`src/rtl/usb_nrzi_tx_if.sv`:
```
// Word handshake between the packet framer (master) and the USB line transmitter (slave).
interface usb_nrzi_tx_if #(
  parameter int DATA_W = 8
);
  logic [DATA_W-1:0] data_in;
  logic              data_valid;
  logic              data_last;
  logic              data_ready;

  modport master (output data_in, output data_valid, output data_last, input data_ready);
  modport slave  (input data_in, input data_valid, input data_last, output data_ready);
endinterface

```
`src/rtl/usb_nrzi_tx.sv`:
```
// USB LS/FS line transmitter: SYNC, LSB-first NRZI with bit stuffing, configurable EOP.
//   state     | meaning
//   S_IDLE    | line J, waiting for the first word of a packet
//   S_SYNC    | driving the 8 SYNC bits (0000000 1)
//   S_DATA    | driving one data bit per cycle, reloading at word boundaries
//   S_STUFF   | inserted 0 after STUFF_LEN consecutive 1s
//   S_EOP_SE0 | EOP_SE0_CYC cycles of SE0
//   S_EOP_J   | final J of EOP
module usb_nrzi_tx #(
  parameter int DATA_W      = 8,
  parameter int STUFF_LEN   = 6,
  parameter int EOP_SE0_CYC = 2,
  parameter int SEND_SYNC   = 1
) (
  input  logic           clk,
  input  logic           rst_L,
  usb_nrzi_tx_if.slave   s_if,
  output logic           d_p,
  output logic           d_m,
  output logic           sending,
  output logic           underrun
);

  localparam int ONES_W = $clog2(STUFF_LEN + 1);
  localparam int BIT_W  = $clog2(DATA_W);
  localparam int EOP_W  = (EOP_SE0_CYC > 1) ? $clog2(EOP_SE0_CYC) : 1;
  localparam logic [ONES_W-1:0] ONES_TGT = ONES_W'(STUFF_LEN);
  localparam logic [BIT_W-1:0]  BIT_LAST = BIT_W'(DATA_W - 1);
  localparam logic [EOP_W-1:0]  EOP_LOAD = EOP_W'(EOP_SE0_CYC - 1);

  typedef enum logic [2:0] {S_IDLE, S_SYNC, S_DATA, S_STUFF, S_EOP_SE0, S_EOP_J} state_t;

  state_t              r_state, w_state_nxt;
  logic                r_lvl, w_lvl_nxt;
  logic [DATA_W-1:0]   r_shift, w_shift_nxt;
  logic                r_last, w_last_nxt;
  logic [ONES_W-1:0]   r_ones, w_ones_nxt;
  logic [BIT_W-1:0]    r_bit_cnt, w_bit_cnt_nxt;
  logic [2:0]          r_sync_cnt, w_sync_cnt_nxt;
  logic [EOP_W-1:0]    r_eop_cnt, w_eop_cnt_nxt;
  logic                r_to_eop, w_to_eop_nxt;

  logic                w_bit, w_nrzi, w_boundary, w_accept, w_stuff_due;
  logic [ONES_W-1:0]   w_ones_inc;

  always_comb begin
    case (r_state)
      S_SYNC:  w_bit = (r_sync_cnt == 3'd7);
      S_DATA:  w_bit = r_shift[0];
      default: w_bit = 1'b1;
    endcase
  end

  // r_lvl = 1 means J; a 0 bit toggles the line, a 1 bit holds it
  assign w_nrzi      = w_bit ? r_lvl : ~r_lvl;
  assign w_boundary  = (r_state == S_DATA) && (r_bit_cnt == BIT_LAST);
  assign w_ones_inc  = r_ones + 1'b1;
  assign w_stuff_due = w_bit && (w_ones_inc == ONES_TGT);

  assign s_if.data_ready = (r_state == S_IDLE) || (w_boundary && !r_last);
  assign w_accept        = s_if.data_valid && s_if.data_ready;
  assign underrun        = w_boundary && !r_last && !s_if.data_valid;
  assign sending         = (r_state != S_IDLE);

  always_comb begin
    d_p = 1'b1;
    d_m = 1'b0;
    case (r_state)
      S_SYNC, S_DATA: begin d_p = w_nrzi; d_m = ~w_nrzi; end
      S_STUFF:        begin d_p = ~r_lvl; d_m = r_lvl;   end
      S_EOP_SE0:      begin d_p = 1'b0;   d_m = 1'b0;    end
      default:        begin d_p = 1'b1;   d_m = 1'b0;    end
    endcase
  end

  always_comb begin
    w_state_nxt    = r_state;
    w_lvl_nxt      = r_lvl;
    w_shift_nxt    = r_shift;
    w_last_nxt     = r_last;
    w_ones_nxt     = r_ones;
    w_bit_cnt_nxt  = r_bit_cnt;
    w_sync_cnt_nxt = r_sync_cnt;
    w_to_eop_nxt   = r_to_eop;
    w_eop_cnt_nxt  = EOP_LOAD;
    case (r_state)
      S_IDLE: begin
        w_lvl_nxt = 1'b1;
        if (w_accept) begin
          w_shift_nxt    = s_if.data_in;
          w_last_nxt     = s_if.data_last;
          w_ones_nxt     = '0;
          w_bit_cnt_nxt  = '0;
          w_sync_cnt_nxt = '0;
          w_to_eop_nxt   = 1'b0;
          w_state_nxt    = (SEND_SYNC != 0) ? S_SYNC : S_DATA;
        end
      end
      S_SYNC: begin
        w_lvl_nxt      = w_nrzi;
        w_ones_nxt     = w_bit ? w_ones_inc : '0;
        w_sync_cnt_nxt = r_sync_cnt + 3'd1;
        if (w_stuff_due)               w_state_nxt = S_STUFF;
        else if (r_sync_cnt == 3'd7)   w_state_nxt = S_DATA;
      end
      S_DATA: begin
        w_lvl_nxt     = w_nrzi;
        w_ones_nxt    = w_bit ? w_ones_inc : '0;
        w_shift_nxt   = {1'b0, r_shift[DATA_W-1:1]};
        w_bit_cnt_nxt = r_bit_cnt + 1'b1;
        if (w_boundary) begin
          w_bit_cnt_nxt = '0;
          if (w_accept) begin
            w_shift_nxt  = s_if.data_in;
            w_last_nxt   = s_if.data_last;
            w_to_eop_nxt = 1'b0;
            w_state_nxt  = w_stuff_due ? S_STUFF : S_DATA;
          end else begin
            // last word done or underrun: a pending stuff still goes out before EOP
            w_to_eop_nxt = 1'b1;
            w_state_nxt  = w_stuff_due ? S_STUFF : S_EOP_SE0;
          end
        end else if (w_stuff_due) begin
          w_state_nxt = S_STUFF;
        end
      end
      S_STUFF: begin
        w_lvl_nxt   = ~r_lvl;
        w_ones_nxt  = '0;
        w_state_nxt = r_to_eop ? S_EOP_SE0 : S_DATA;
      end
      S_EOP_SE0: begin
        w_eop_cnt_nxt = r_eop_cnt - 1'b1;
        if (r_eop_cnt == '0) w_state_nxt = S_EOP_J;
      end
      S_EOP_J: begin
        w_lvl_nxt   = 1'b1;
        w_state_nxt = S_IDLE;
      end
      default: begin
        w_lvl_nxt   = 1'b1;
        w_state_nxt = S_IDLE;
      end
    endcase
  end

  always_ff @(posedge clk or negedge rst_L) begin
    if (!rst_L) begin
      r_state    <= S_IDLE;
      r_lvl      <= 1'b1;
      r_shift    <= '0;
      r_last     <= 1'b0;
      r_ones     <= '0;
      r_bit_cnt  <= '0;
      r_sync_cnt <= '0;
      r_eop_cnt  <= EOP_LOAD;
      r_to_eop   <= 1'b0;
    end else begin
      r_state    <= w_state_nxt;
      r_lvl      <= w_lvl_nxt;
      r_shift    <= w_shift_nxt;
      r_last     <= w_last_nxt;
      r_ones     <= w_ones_nxt;
      r_bit_cnt  <= w_bit_cnt_nxt;
      r_sync_cnt <= w_sync_cnt_nxt;
      r_eop_cnt  <= w_eop_cnt_nxt;
      r_to_eop   <= w_to_eop_nxt;
    end
  end

endmodule

```
`src/flat_wrapper.sv`:
```
// flat-port wrapper written by rule: the top's interface ports become plain ports
module usb_nrzi_tx_flat 
#(
  parameter int DATA_W      = 8,
  parameter int STUFF_LEN   = 6,
  parameter int EOP_SE0_CYC = 2,
  parameter int SEND_SYNC   = 1
)
  (clk, rst_L, d_p, d_m, sending, underrun, s_if_data_in, s_if_data_valid, s_if_data_last, s_if_data_ready);
  usb_nrzi_tx_if #(.DATA_W(DATA_W)) s_if_i ();
  input  logic clk;
  input  logic rst_L;
  output logic d_p;
  output logic d_m;
  output logic sending;
  output logic underrun;
  input wire logic [$bits(s_if_i.data_in)-1:0] s_if_data_in;
  input wire logic [$bits(s_if_i.data_valid)-1:0] s_if_data_valid;
  input wire logic [$bits(s_if_i.data_last)-1:0] s_if_data_last;
  output wire logic [$bits(s_if_i.data_ready)-1:0] s_if_data_ready;
  assign s_if_i.data_in = s_if_data_in;
  assign s_if_i.data_valid = s_if_data_valid;
  assign s_if_i.data_last = s_if_data_last;
  assign s_if_data_ready = s_if_i.data_ready;
  usb_nrzi_tx #(.DATA_W(DATA_W), .STUFF_LEN(STUFF_LEN), .EOP_SE0_CYC(EOP_SE0_CYC), .SEND_SYNC(SEND_SYNC)) u_core (.clk(clk), .rst_L(rst_L), .s_if(s_if_i), .d_p(d_p), .d_m(d_m), .sending(sending), .underrun(underrun));
endmodule
```
`config.mk`:
```
export PLATFORM = asap7
export DESIGN_NAME = usb_nrzi_tx_flat
export DESIGN_NICKNAME = d
export VERILOG_FILES = /design/src/rtl/usb_nrzi_tx_if.sv /design/src/rtl/usb_nrzi_tx.sv /design/src/flat_wrapper.sv
export SDC_FILE = /design/constraint.sdc
export NUM_CORES = 1
export LEC_CHECK = 0
export BUFFER_PORTS_ARGS = -buffer_cell BUFx4_ASAP7_75t_R
export CORE_MARGIN = 1
export CORE_UTILIZATION = 50
export CORNER = TC
export CTS_CLUSTER_SIZE = 12
export DETAILED_ROUTE_END_ITERATION = 8
export HOLD_SLACK_MARGIN = 10.0
export PLACE_DENSITY = 0.79
export SLEW_MARGIN = 10
export SYNTH_ARGS = -nofsm -noshare
export SYNTH_HDL_FRONTEND = slang
export SYNTH_SLANG_ARGS = --single-unit
```
`constraint.sdc`:
```
# times in ps, capacitances in fF
create_clock -name clk -period 450 [get_ports clk]
set_input_delay 90 -clock clk [delete_from_list [all_inputs] [get_ports clk]]
set_output_delay 90 -clock clk [all_outputs]
set_load 2 [all_outputs]
```
== After elaboration in Yosys (flattened, before gate mapping) ==
Index checks and enable logic that the tools add are counted.

* Equality and inequality tests: 12
* Multiply operators: 0
* Reduce and logical (&&, ||, !) cells: 20
* Magnitude comparators: 0
* Bitwise logic cells: 2
* Divide/modulo/power cells: 0
* $add $sub $neg: 4
* Mux-type cells: 34
* Shift operators: 0

{| class="wikitable"
|+ Operator list
! cell !! count
|-
| $mux 3 || 12
|-
| $mux 8 || 3
|-
| $pmux 8 s2 || 1
|-
| $pmux 3 s5 || 1
|-
| $eq 3x3->1 const B || 4
|-
| $pmux 3 s2 || 2
|-
| $add 3x1->3 const B || 3
|-
| $pmux 3 s3 || 1
|-
| $mux 1 || 8
|-
| $pmux 1 s2 || 4
|-
| $reduce_and 2->1 || 4
|-
| $eq 3x2->1 const B || 2
|-
| $ne 3x1->1 const B || 2
|-
| $pmux 1 s3 || 2
|-
| $reduce_bool 3->1 || 2
|-
| $logic_and 1x1->1 || 5
|-
| $ne 2x1->1 const B || 2
|-
| $reduce_and 4->1 || 1
|-
| $reduce_bool 2->1 || 2
|-
| $eq 3x1->1 const B || 1
|-
| $logic_not 3->1 || 1
|-
| $reduce_and 3->1 || 1
|-
| $logic_not 1->1 || 2
|-
| $ne 2x2->1 const B || 1
|-
| other kinds (4) || 5
|}

* Bits in writable memories: 0
* Bits in latches: 0
* Bits in read-only memories: 0
* Bits in registers: 24
* Input bits: 12
* Output and inout bits: 5
* Memories kept: 0
* Logic and storage cells: 81

== Longest topological paths before layout ==
Gate-level depths: netlist (run 1).

* Word-level depth: 8
* Gate-level depth with buffers: 8
* Depth with buffers taken out: 5

== Worst setup path before layout (run 1) ==
Ideal clock, no wire load.

* Path kind: register to output
* Start point: reg u_core.r_state[2]
* End point: out d_p
* Stages on the path, launching flop included: 8
* Buffers on the path: 2
* Slack: 132.7 ps
* Data required time: 360.0 ps
* Arrival time: 227.3 ps
* Cell sequence: DFFASRHQNx1 -> BUFx6f -> NAND2x1 -> OR3x1 -> BUFx3 -> AO21x1 -> AOI21x1 -> AOI211x1

* Cells in the longest elaborated chain, start to end: 4
* Elaborated cells on any way between the ends: 8
* Classes of those cells: eq/ne: 4; mux: 3; reduce/logical: 1

{| class="wikitable"
|+ Ends and longest elaborated chain
! what !! RTL line !! source
|-
| start: declaration || usb_nrzi_tx.sv:33 || <nowiki>state_t r_state, w_state_nxt;</nowiki>
|-
| start signal: assignment || usb_nrzi_tx.sv:159 || <nowiki>r_state <= w_state_nxt;</nowiki>
|-
| $eq 3x2->1 / $eq 3x1->1 (equally long branches) || usb_nrzi_tx.sv:47, usb_nrzi_tx.sv:68 ||
|-
| $pmux 1 s2 || usb_nrzi_tx.sv:47 || <nowiki>case (r_state)</nowiki>
|-
| $mux 1 || usb_nrzi_tx.sv:55 || <nowiki>assign w_nrzi = w_bit ? r_lvl : ~r_lvl;</nowiki>
|-
| $pmux 1 s3 (*) || usb_nrzi_tx.sv:68 || <nowiki>case (r_state)</nowiki>
|-
| end: declaration || flat_wrapper.sv:13 || <nowiki>output logic d_p;</nowiki>
|}

Mark *: on every way between the ends. The rest lies on a longest branch, timed or not.

== Worst setup path in the final report (run 1) ==
* Start point: reg u_core.r_state[0]
* End point: out d_p

The elaborated chain is that of the path after synthesis.

==> results of run 1 <==
-- through the flow --
stage / hold WS, ps / instance area (µm²) / cells / total power, W / util (%)
6_report: 39.99 / 26.32 / 256 / 0.0004132 / 60.17
4_1_cts: 41.07 / 26.32 / 256 / 0.0004126 / 60.17
3_5_place_dp: 69.37 / 26.03 / 252 / 0.0003857 / 59.50
2_1_floorplan: 63.33 / 24.06 / 198 / 0.0003653 / -
3_3_place_gp: 68.31 / 26.03 / 252 / 0.0003783 / 59.50
5_1_grt: 38.94 / 26.32 / 256 / 0.0004277 / 60.17
-- final cells by class --
class / count / area, µm² / share of cell area [%]
clock buffers: 3 / 0.2187 / 0.8310
clock inverters: 1 / 0.07290 / 0.2770
inverters: 17 / 0.7436 / 2.825
multi-input cells: 120 / 11.84 / 44.99
flip-flops and latches: 24 / 9.098 / 34.57
well taps: 48 / 1.400 / 5.319
tie cells: 24 / 1.050 / 3.989
repair buffers: 19 / 1.895 / 7.202
-- worst paths after layout --
| check | start | end | slack, ps |
|---|---|---|---|
| worst min register to register | u_core.r_sync_cnt[0] | u_core.r_sync_cnt[0] | 67 |
| worst max register to register | u_core.r_state[0] | u_core.r_shift[5] | 154 |
| min in group clk | s_if_data_last | u_core.r_last | 63 |
| worst max-delay path | u_core.r_state[0] | d_p | 24 |
| worst min-delay path | rst_L | u_core.r_ones[2] | 40 |
| max in group asynchronous | rst_L | u_core.r_lvl | 368 |
-- kinds of logic (layout without fill, tap and decap cells) --
logic type                count (synthesis)  after routing
buffers and inverters                    30             40
other                                     1             24
DFF                                      24             24
xor gates and xnor gates                  2              2
and+or+nand+nor                          78             78
AOI/OAI and AO/OA                        40             40
-- worst max-delay path, stage by stage (launching register included) --
cell and delay, ps:
DFFASRHQNx1 104, OR3x1 67, AO21x1 35, AOI21x1 22, AOI211x1 23, BUFx4 32
-- sequential cells by signal, summed over array words and instances (netlist names), 3 cells and up --
signal,count
u_core.r_state,3
u_core.r_shift,8
u_core.r_sync_cnt,3
u_core.r_bit_cnt,3
u_core.r_ones,3
-- Yosys cell counts, types with 3 or more instances --
cell,instances,share of area (%)
BUFx3,3,1.1
AO21x1,10,3.8
OR3x1,17,6.5
AND2x2,6,2.3
AND4x1,4,1.8
OR4x1,4,1.8
BUFx2,7,2.2
AO32x1,3,1.5
OA21x2,11,4.9
AND3x1,18,6.8
DFFASRHQNx1,24,39
NOR2x1,14,5.3
OAI21x1,8,4.0
INVx1,17,3.2
AOI21x1,3,1.5
NAND2x1,8,3.0
-- power breakdown --
group	internal, W	total [W]	switching (W)
clock	0.00000790	0.0000280	0.0000201
combinational	0.000124	0.000252	0.000128
sequential	0.0000985	0.000133	0.0000348
total	0.000231	0.000413	0.000183
-- per-layer routing --
layer / up-vias / track usage, % / wire, µm
M1: 641 / - / -
M2: 892 / 15.07 / 139
M3: 129 / 13.64 / 203
M4: 13 / 1.501 / 47
M5: 0 / 2.076 / 17
M6: 0 / 0 / 0
M7: - / 0 / 0
==> metrics, run 1 <==
maximum clock rate 2348 MHz; max-cap violation count 0; 1st-iter DRT viols 42; DP HPWL 311.1 µm; Filler cells 226; vias per cell 6.543; xor and xnor area share after synthesis 1.392%; LEAKAGE 17.13 nW; P&R area growth vs syn 14.17%; Skew-Pair Late Insertion Delay 50 ps; peak supply drop 2833 µV; Synth cell types 28; Row Count 24; CP Launch Type flip-flop; critical path class flip-flop to output pin; setup_tns 0 ps; Longest Clk Path Bufs 2; RSZ-0062 raised after global routing no; Adder-Cell Fraction of Synth Area 0%; Max-slew headroom 70.23%; CTS Hold Buffers Added 0; post-synthesis sequential area ratio 39.47%; cts bufs inserted 3; Setup crit end kind output pin; core area 43.74 µm²; fin crit share 94.65%; post-synthesis compound-gate area fraction 18.60%; result of the run finished, final reports clean; DP Worst Slack 90.17 ps; die width 8.789 µm; setup skew after layout 4.799 ps; post-CTS setup buffer count 0; vias 1,675; Nets 221; Chip Height 8.789 µm; share of cells above drive strength 1 23.56%; initial core utilization 52.70%; minimum clock period 425.9 ps; Remaining Overflow, GRT 0; final hold violation count 0; CTS root buffer BUFx2; Synth Area per Inst 0.1317 µm²; arrival time at the worst endpoint 336 ps; CP max FO 9; ys async rst share 100.0%; Worst Path Required 360 ps; clk slew on worst S/H paths 43 ps; Post-Syn Instances 175; Simple-Gate Fraction of Synth Area 31.37%; H-tree levels 1; largest family of logic cells by synthesized area simple AND/OR/NAND/NOR gates; DR pass1 iterations 2; Placer Congestion 0.5228; register bit total from synthesis 24; Final Setup Violations 0; # resized after CTS 0; IO Port Bufs 16; final max-slew violation count 0; worst hold path type primary input to async pin; power per cell area 15,700 nW/µm²; Die Area 77.25 µm²; WL final 407 µm; CTS tree done; GRT Util Overall 6.656%; first-pass GRT wire length 673 µm; clock sink total 24; main flop type after synthesis DFFASRHQNx1; FF-to-FF path depth 5; synthesized area 23.05 µm²; Worst-Margin Slew 95.26 ps; # diodes 0; most frequent cells in the layout DFFASRHQNx1, TIEHIx1, AND3x1; DRT antenna net count 0; vias in the first global route 1,531; Residual DRC 0; setup ws final 24.06 ps; # IOs 17; DR WL/cell 1.590 µm; largest net degree at the start of global routing 25; Ys Warns 1
Power figures use the tool's default switching activity.
==> inputs of run 2 (changes only) <==
Settings changed: ABC_AREA set to 1, BUFFER_PORTS_ARGS -buffer_cell BUFx4_ASAP7_75t_R to not set, DONT_BUFFER_PORTS set to 1, PLACE_DENSITY 0.79 to 0.76.
==> metrics, run 2 <==
Remaining Overflow, GRT 0; Final Setup Violations 0; fin util 57.06%; Worst-Margin Slew 108.0 ps; DP HPWL 316.3 µm; Placer Congestion 0.5484; leading area contributor after synthesis DFFASRHQNx1; number of flip-flops in the largest register 8; Biggest register u_core.r_shift; dpl cells 242; LEAKAGE 15.84 nW; Reg area 9.098 µm²; vias 1,535; Setup crit end kind output pin; Nets 213; 1st-iter DRT viols 54; commonest non-fill, non-tap cell in the layout INVx1; clock sink total 24; final hold violation count 0; Max-slew headroom 66.24%; top cells by count, synth INVx1, DFFASRHQNx1, NOR2x1, AOI21x1, NAND2x1; critical path class flip-flop to output pin; CTS root buffer BUFx2; synthesized area 24.13 µm²; H-tree levels 1; final max-slew violation count 0; register bit total from synthesis 24; Switching Power 0.0002270 W; count leader, synth INVx1; worst hold path type primary input to async pin; Gate power share 62.7%; P_int 0.0002114 W; Clk pwr share 7.7%; fin crit share 96.96%; CTS tree done; sequential share of power 29.6%; arrival time at the worst endpoint 346 ps; Row Count 25; Residual DRC 0; Hold WS 20.70 ps; post-synthesis sequential area ratio 37.70%; fin cells 250; IO Port Bufs 0; initial core utilization 51.72%; # resized after CTS 0; Die Area 80.03 µm²; Worst Path Required 360 ps; FF-to-FF path depth 7; power per cell area 16,470 nW/µm²; placed inst area 25.85 µm²; largest net degree at the start of global routing 23; setup skew after layout 4.414 ps; ys async rst share 100.0%; die width 8.946 µm; cts bufs inserted 3; vias in the first global route 1,503; setup_tns 0 ps; Filler cells 265; max-cap violation count 0; first-pass GRT wire length 689 µm; Skew-Pair Late Insertion Delay 50 ps; Chip Height 8.946 µm; DRT antenna net count 0; peak supply drop 2737 µV; minimum clock period 436.3 ps; Sw Share 51.78%; CP max FO 7; share of cells above drive strength 1 14.50%; leading post-synthesis cells by cell area DFFASRHQNx1, AOI21x1, NOR2x1; Synth top area share 37.70%; RSZ-0062 raised after global routing no; Finished Cell Area 26.62 µm²; main flop type after synthesis DFFASRHQNx1; GRT Util Overall 6.759%; P&R area growth vs syn 10.33%; core area 46.66 µm²; DR WL/cell 1.652 µm; DR pass1 iterations 3; Multi-input gate area 12.68 µm²; Synth Area per Inst 0.1387 µm²; # diodes 0; Post-Syn Instances 174; clk slew on worst S/H paths 41 ps; WL final 413 µm; # IOs 17; result of the run finished, final reports clean; vias per cell 6.140; most frequent cells in the layout INVx1, DFFASRHQNx1, TIEHIx1; CP Launch Type flip-flop; Ys Warns 1; maximum clock rate 2292 MHz; Longest Clk Path Bufs 2; Synth cell types 30
[run 2: cell types whose count changed in the layout (fill, tap and decap cells not counted), moves of 4 or more]
cell | previous run | this run
AND4x1 | 4 | 0
AND3x1 | 18 | 4
BUFx4 | 16 | 0
NOR2x1 | 14 | 21
AOI21x1 | 3 | 20
NAND2x1 | 8 | 16
OR4x1 | 4 | 0
NAND3x1 | 0 | 9
AO21x1 | 10 | 5
OA21x2 | 11 | 2
OR3x1 | 17 | 2
INVx1 | 17 | 26
[run 2: power by group through the flow]
stage | clock [W] | combinational, W | sequential (W)
6_report | 0.0000336 | 0.000275 | 0.000130
5_1_grt | 0.0000359 | 0.000286 | 0.000132
4_1_cts | 0.0000343 | 0.000271 | 0.000131
3_5_place_dp | 0 | 0.000269 | 0.000134
3_3_place_gp | 0 | 0.000262 | 0.000132
2_1_floorplan | 0 | 0.000272 | 0.000123
[run 2: metrics by stage]
step           total power, W  setup slack (ps)
2_1_floorplan       0.0003954             119.9
3_3_place_gp        0.0003943             81.90
3_5_place_dp        0.0004024             76.74
4_1_cts             0.0004370             14.01
5_1_grt             0.0004544            0.1096
6_report            0.0004384             13.68
[run 2: timing repair]
action / 4_1_cts / 5_1_grt
setup endpoints to repair: 0 / 1
setup buffers: 0 / 2
hold endpoints to repair: 22 / 2
hold buffers: 1 / 1
[run 2: cell type report]
type / count / area share, %
Clock buffer: 4 / 1.479
Tie cell: 24 / 3.943
Tap cell: 50 / 5.476
Inverter: 30 / 5.860
Timing Repair Buffer: 4 / 1.424
Multi-Input combinational cell: 114 / 47.65
Sequential cell: 24 / 34.17
[run 2: critical path, stage by stage, from the launching register on]
cell and delay, ps:
DFFASRHQNx1 100, NAND2x1 35, NOR2x1 20, NAND2x1 39, OAI21x1 29, NAND2x1 19
AOI21x1 21, OR2x2 32
[run 2: cell families after synthesis]
family	synth area share, %
other cells	0.1813
simple gates	29.12
compound gates	22.11
buf+inv	9.547
flops	37.70
xor+xnor	1.329
[run 2: path summary, 6_finish.rpt]
check | startpoint | end | slack [ps]
min in group clk | s_if_data_in[5] | u_core.r_shift[5] | 37
hold reg to reg | u_core.r_sync_cnt[2] | u_core.r_sync_cnt[2] | 64
setup / recovery | u_core.r_state[1] | d_m | 14
max in group asynchronous | rst_L | u_core.r_eop_cnt | 348
hold / removal | rst_L | u_core.r_sync_cnt[2] | 21
setup reg to reg | u_core.r_state[0] | u_core.r_bit_cnt[2] | 102
[run 2: routing by layer]
metal,vias to the layer above,wire length [µm],track usage (%),part of all wire [%]
M1,590,-,-,-
M2,849,145,14.32,35
M3,81,218,14.25,53
M4,15,33,1.731,8.0
M5,0,15,2.527,3.6
M6,0,0,0,0
M7,-,0,0,0
==> inputs of run 3 (changes only) <==
Settings changed: MAX_ROUTING_LAYER set to M5.
==> metrics, run 3 (synthesis gave the netlist of run 2 again) <==
# diodes 0; vias 1,530; Nets 211; share of cells above drive strength 1 13.64%; worst path bufs/invs 0; maximum clock rate 2297 MHz; GRT Util Overall 8.616%; setup_tns 0 ps; Max-slew headroom 66.35%; clk slew on worst S/H paths 40 ps; RR Endpoint u_core.r_bit_cnt[2]; core area 46.66 µm²; Filler cells 249; FF-to-FF path depth 7; crit-path most repeated cell NAND2x1; initial core utilization 51.72%; Skew-Pair Late Insertion Delay 49 ps; cts bufs inserted 3; Worst-Margin Slew 107.7 ps; # resized after CTS 0; die width 8.946 µm; H-tree levels 1; Placer Congestion 0.6198; CP Launch Type flip-flop; worst r2r src u_core.r_state[2]; Critical Path, Cell by Cell NAND2x1 > NOR2x1 > NAND2x1 > OAI21x1 > NAND2x1 > AOI21x1 > OR2x2; vias in the first global route 1,468; DRT antenna net count 0; Critical Path Max Stage Delay 100 ps; peak supply drop 2798 µV; power per cell area 16,550 nW/µm²; clock sink total 24; post-CTS setup buffer count 0; fin cells 248; DR pass1 iterations 3; 1st-iter DRT viols 51; P&R area growth vs syn 9.365%; IO Port Bufs 0; Setup crit end kind output pin; Chip Height 8.946 µm; final max-slew violation count 0; CP max-delay cell DFFASRHQNx1; Biggest register u_core.r_shift; CTS root buffer BUFx2; Residual DRC 0; result of the run finished, final reports clean; RSZ-0062 raised after global routing no; LEAKAGE 15.24 nW; Longest Clk Path Bufs 2; CTS Hold Buffers Added 1; commonest non-fill, non-tap cell in the layout INVx1; Row Count 25; max-cap violation count 0; Top Family by Delay on Critical Path simple AND/OR/NAND/NOR gates; # IOs 17; DR WL/cell 1.641 µm; r2r setup slk 97 ps; largest net degree at the start of global routing 23; arrival time at the worst endpoint 345 ps; Worst Path Required 360 ps; final hold violation count 0; first-pass GRT wire length 672 µm; worst hold path type primary input to async pin; fin crit share 96.76%; vias per cell 6.169; Die Area 80.03 µm²; critical path class flip-flop to output pin; setup skew after layout 4.524 ps; dpl cells 242; minimum clock period 435.4 ps; CTS tree done; Remaining Overflow, GRT 0; Final Setup Violations 0; WL final 407 µm; most frequent cells in the layout INVx1, DFFASRHQNx1, TIEHIx1; CP max FO 7; DP HPWL 316.4 µm; number of flip-flops in the largest register 8
==> run 3: power by group <==
| part | total [W] | internal, W | switching, W |
|---|---|---|---|
| Clock | 0.0000333 | 0.0000144 | 0.0000189 |
| Combinational | 0.000272 | 0.0000948 | 0.000177 |
| Sequential | 0.000131 | 0.000101 | 0.0000306 |
| Total | 0.000437 | 0.000210 | 0.000227 |
==> run 3: metrics by stage <==
step	util, %	total power (W)	instance area (µm²)	hold WS [ps]	worst slack [ps]
after floorplan	-	0.0003954	25.14	60.62	119.9
after global placement	55.41	0.0003943	25.85	63.20	81.83
final	56.56	0.0004368	26.39	21.10	14.58
after global routing	56.56	0.0004518	26.39	17.57	0.8014
after detailed placement	55.41	0.0004026	25.85	64.66	77.11
after CTS	56.41	0.0004365	26.32	11.59	14.86
==> run 3: metal layers <==
metal	up-vias	global-route usage [%]	wire length (µm)
M1	586	-	-
M2	846	13.78	140
M3	82	14.25	220
M4	16	1.626	34
M5	0	2.363	12
M6	0	-	0
M7	-	-	0
==> run 3: cell type report <==
cell class | count | area (µm²) | share of cell area, %
Tap cell | 50 | 1.458 | 5.525
Clock buffer | 4 | 0.3937 | 1.492
Multi-Input combinational cell | 114 | 12.68 | 48.07
Inverter | 30 | 1.560 | 5.912
Sequential cell | 24 | 9.098 | 34.48
Tie cell | 24 | 1.050 | 3.978
Timing Repair Buffer | 2 | 0.1458 | 0.5525
==> run 3: worst max-delay path by stage <==
| stage | startpoint | endpoint | depth (start not counted) |
|---|---|---|---|
| after floorplan | u_core.r_state[2] | d_m | 8 |
| after global placement | u_core.r_state[1] | d_m | 7 |
| after detailed placement | u_core.r_state[1] | d_m | 7 |
| after CTS | u_core.r_state[1] | d_m | 7 |
| after global routing | u_core.r_state[2] | d_m | 7 |
| final | u_core.r_state[1] | d_m | 7 |
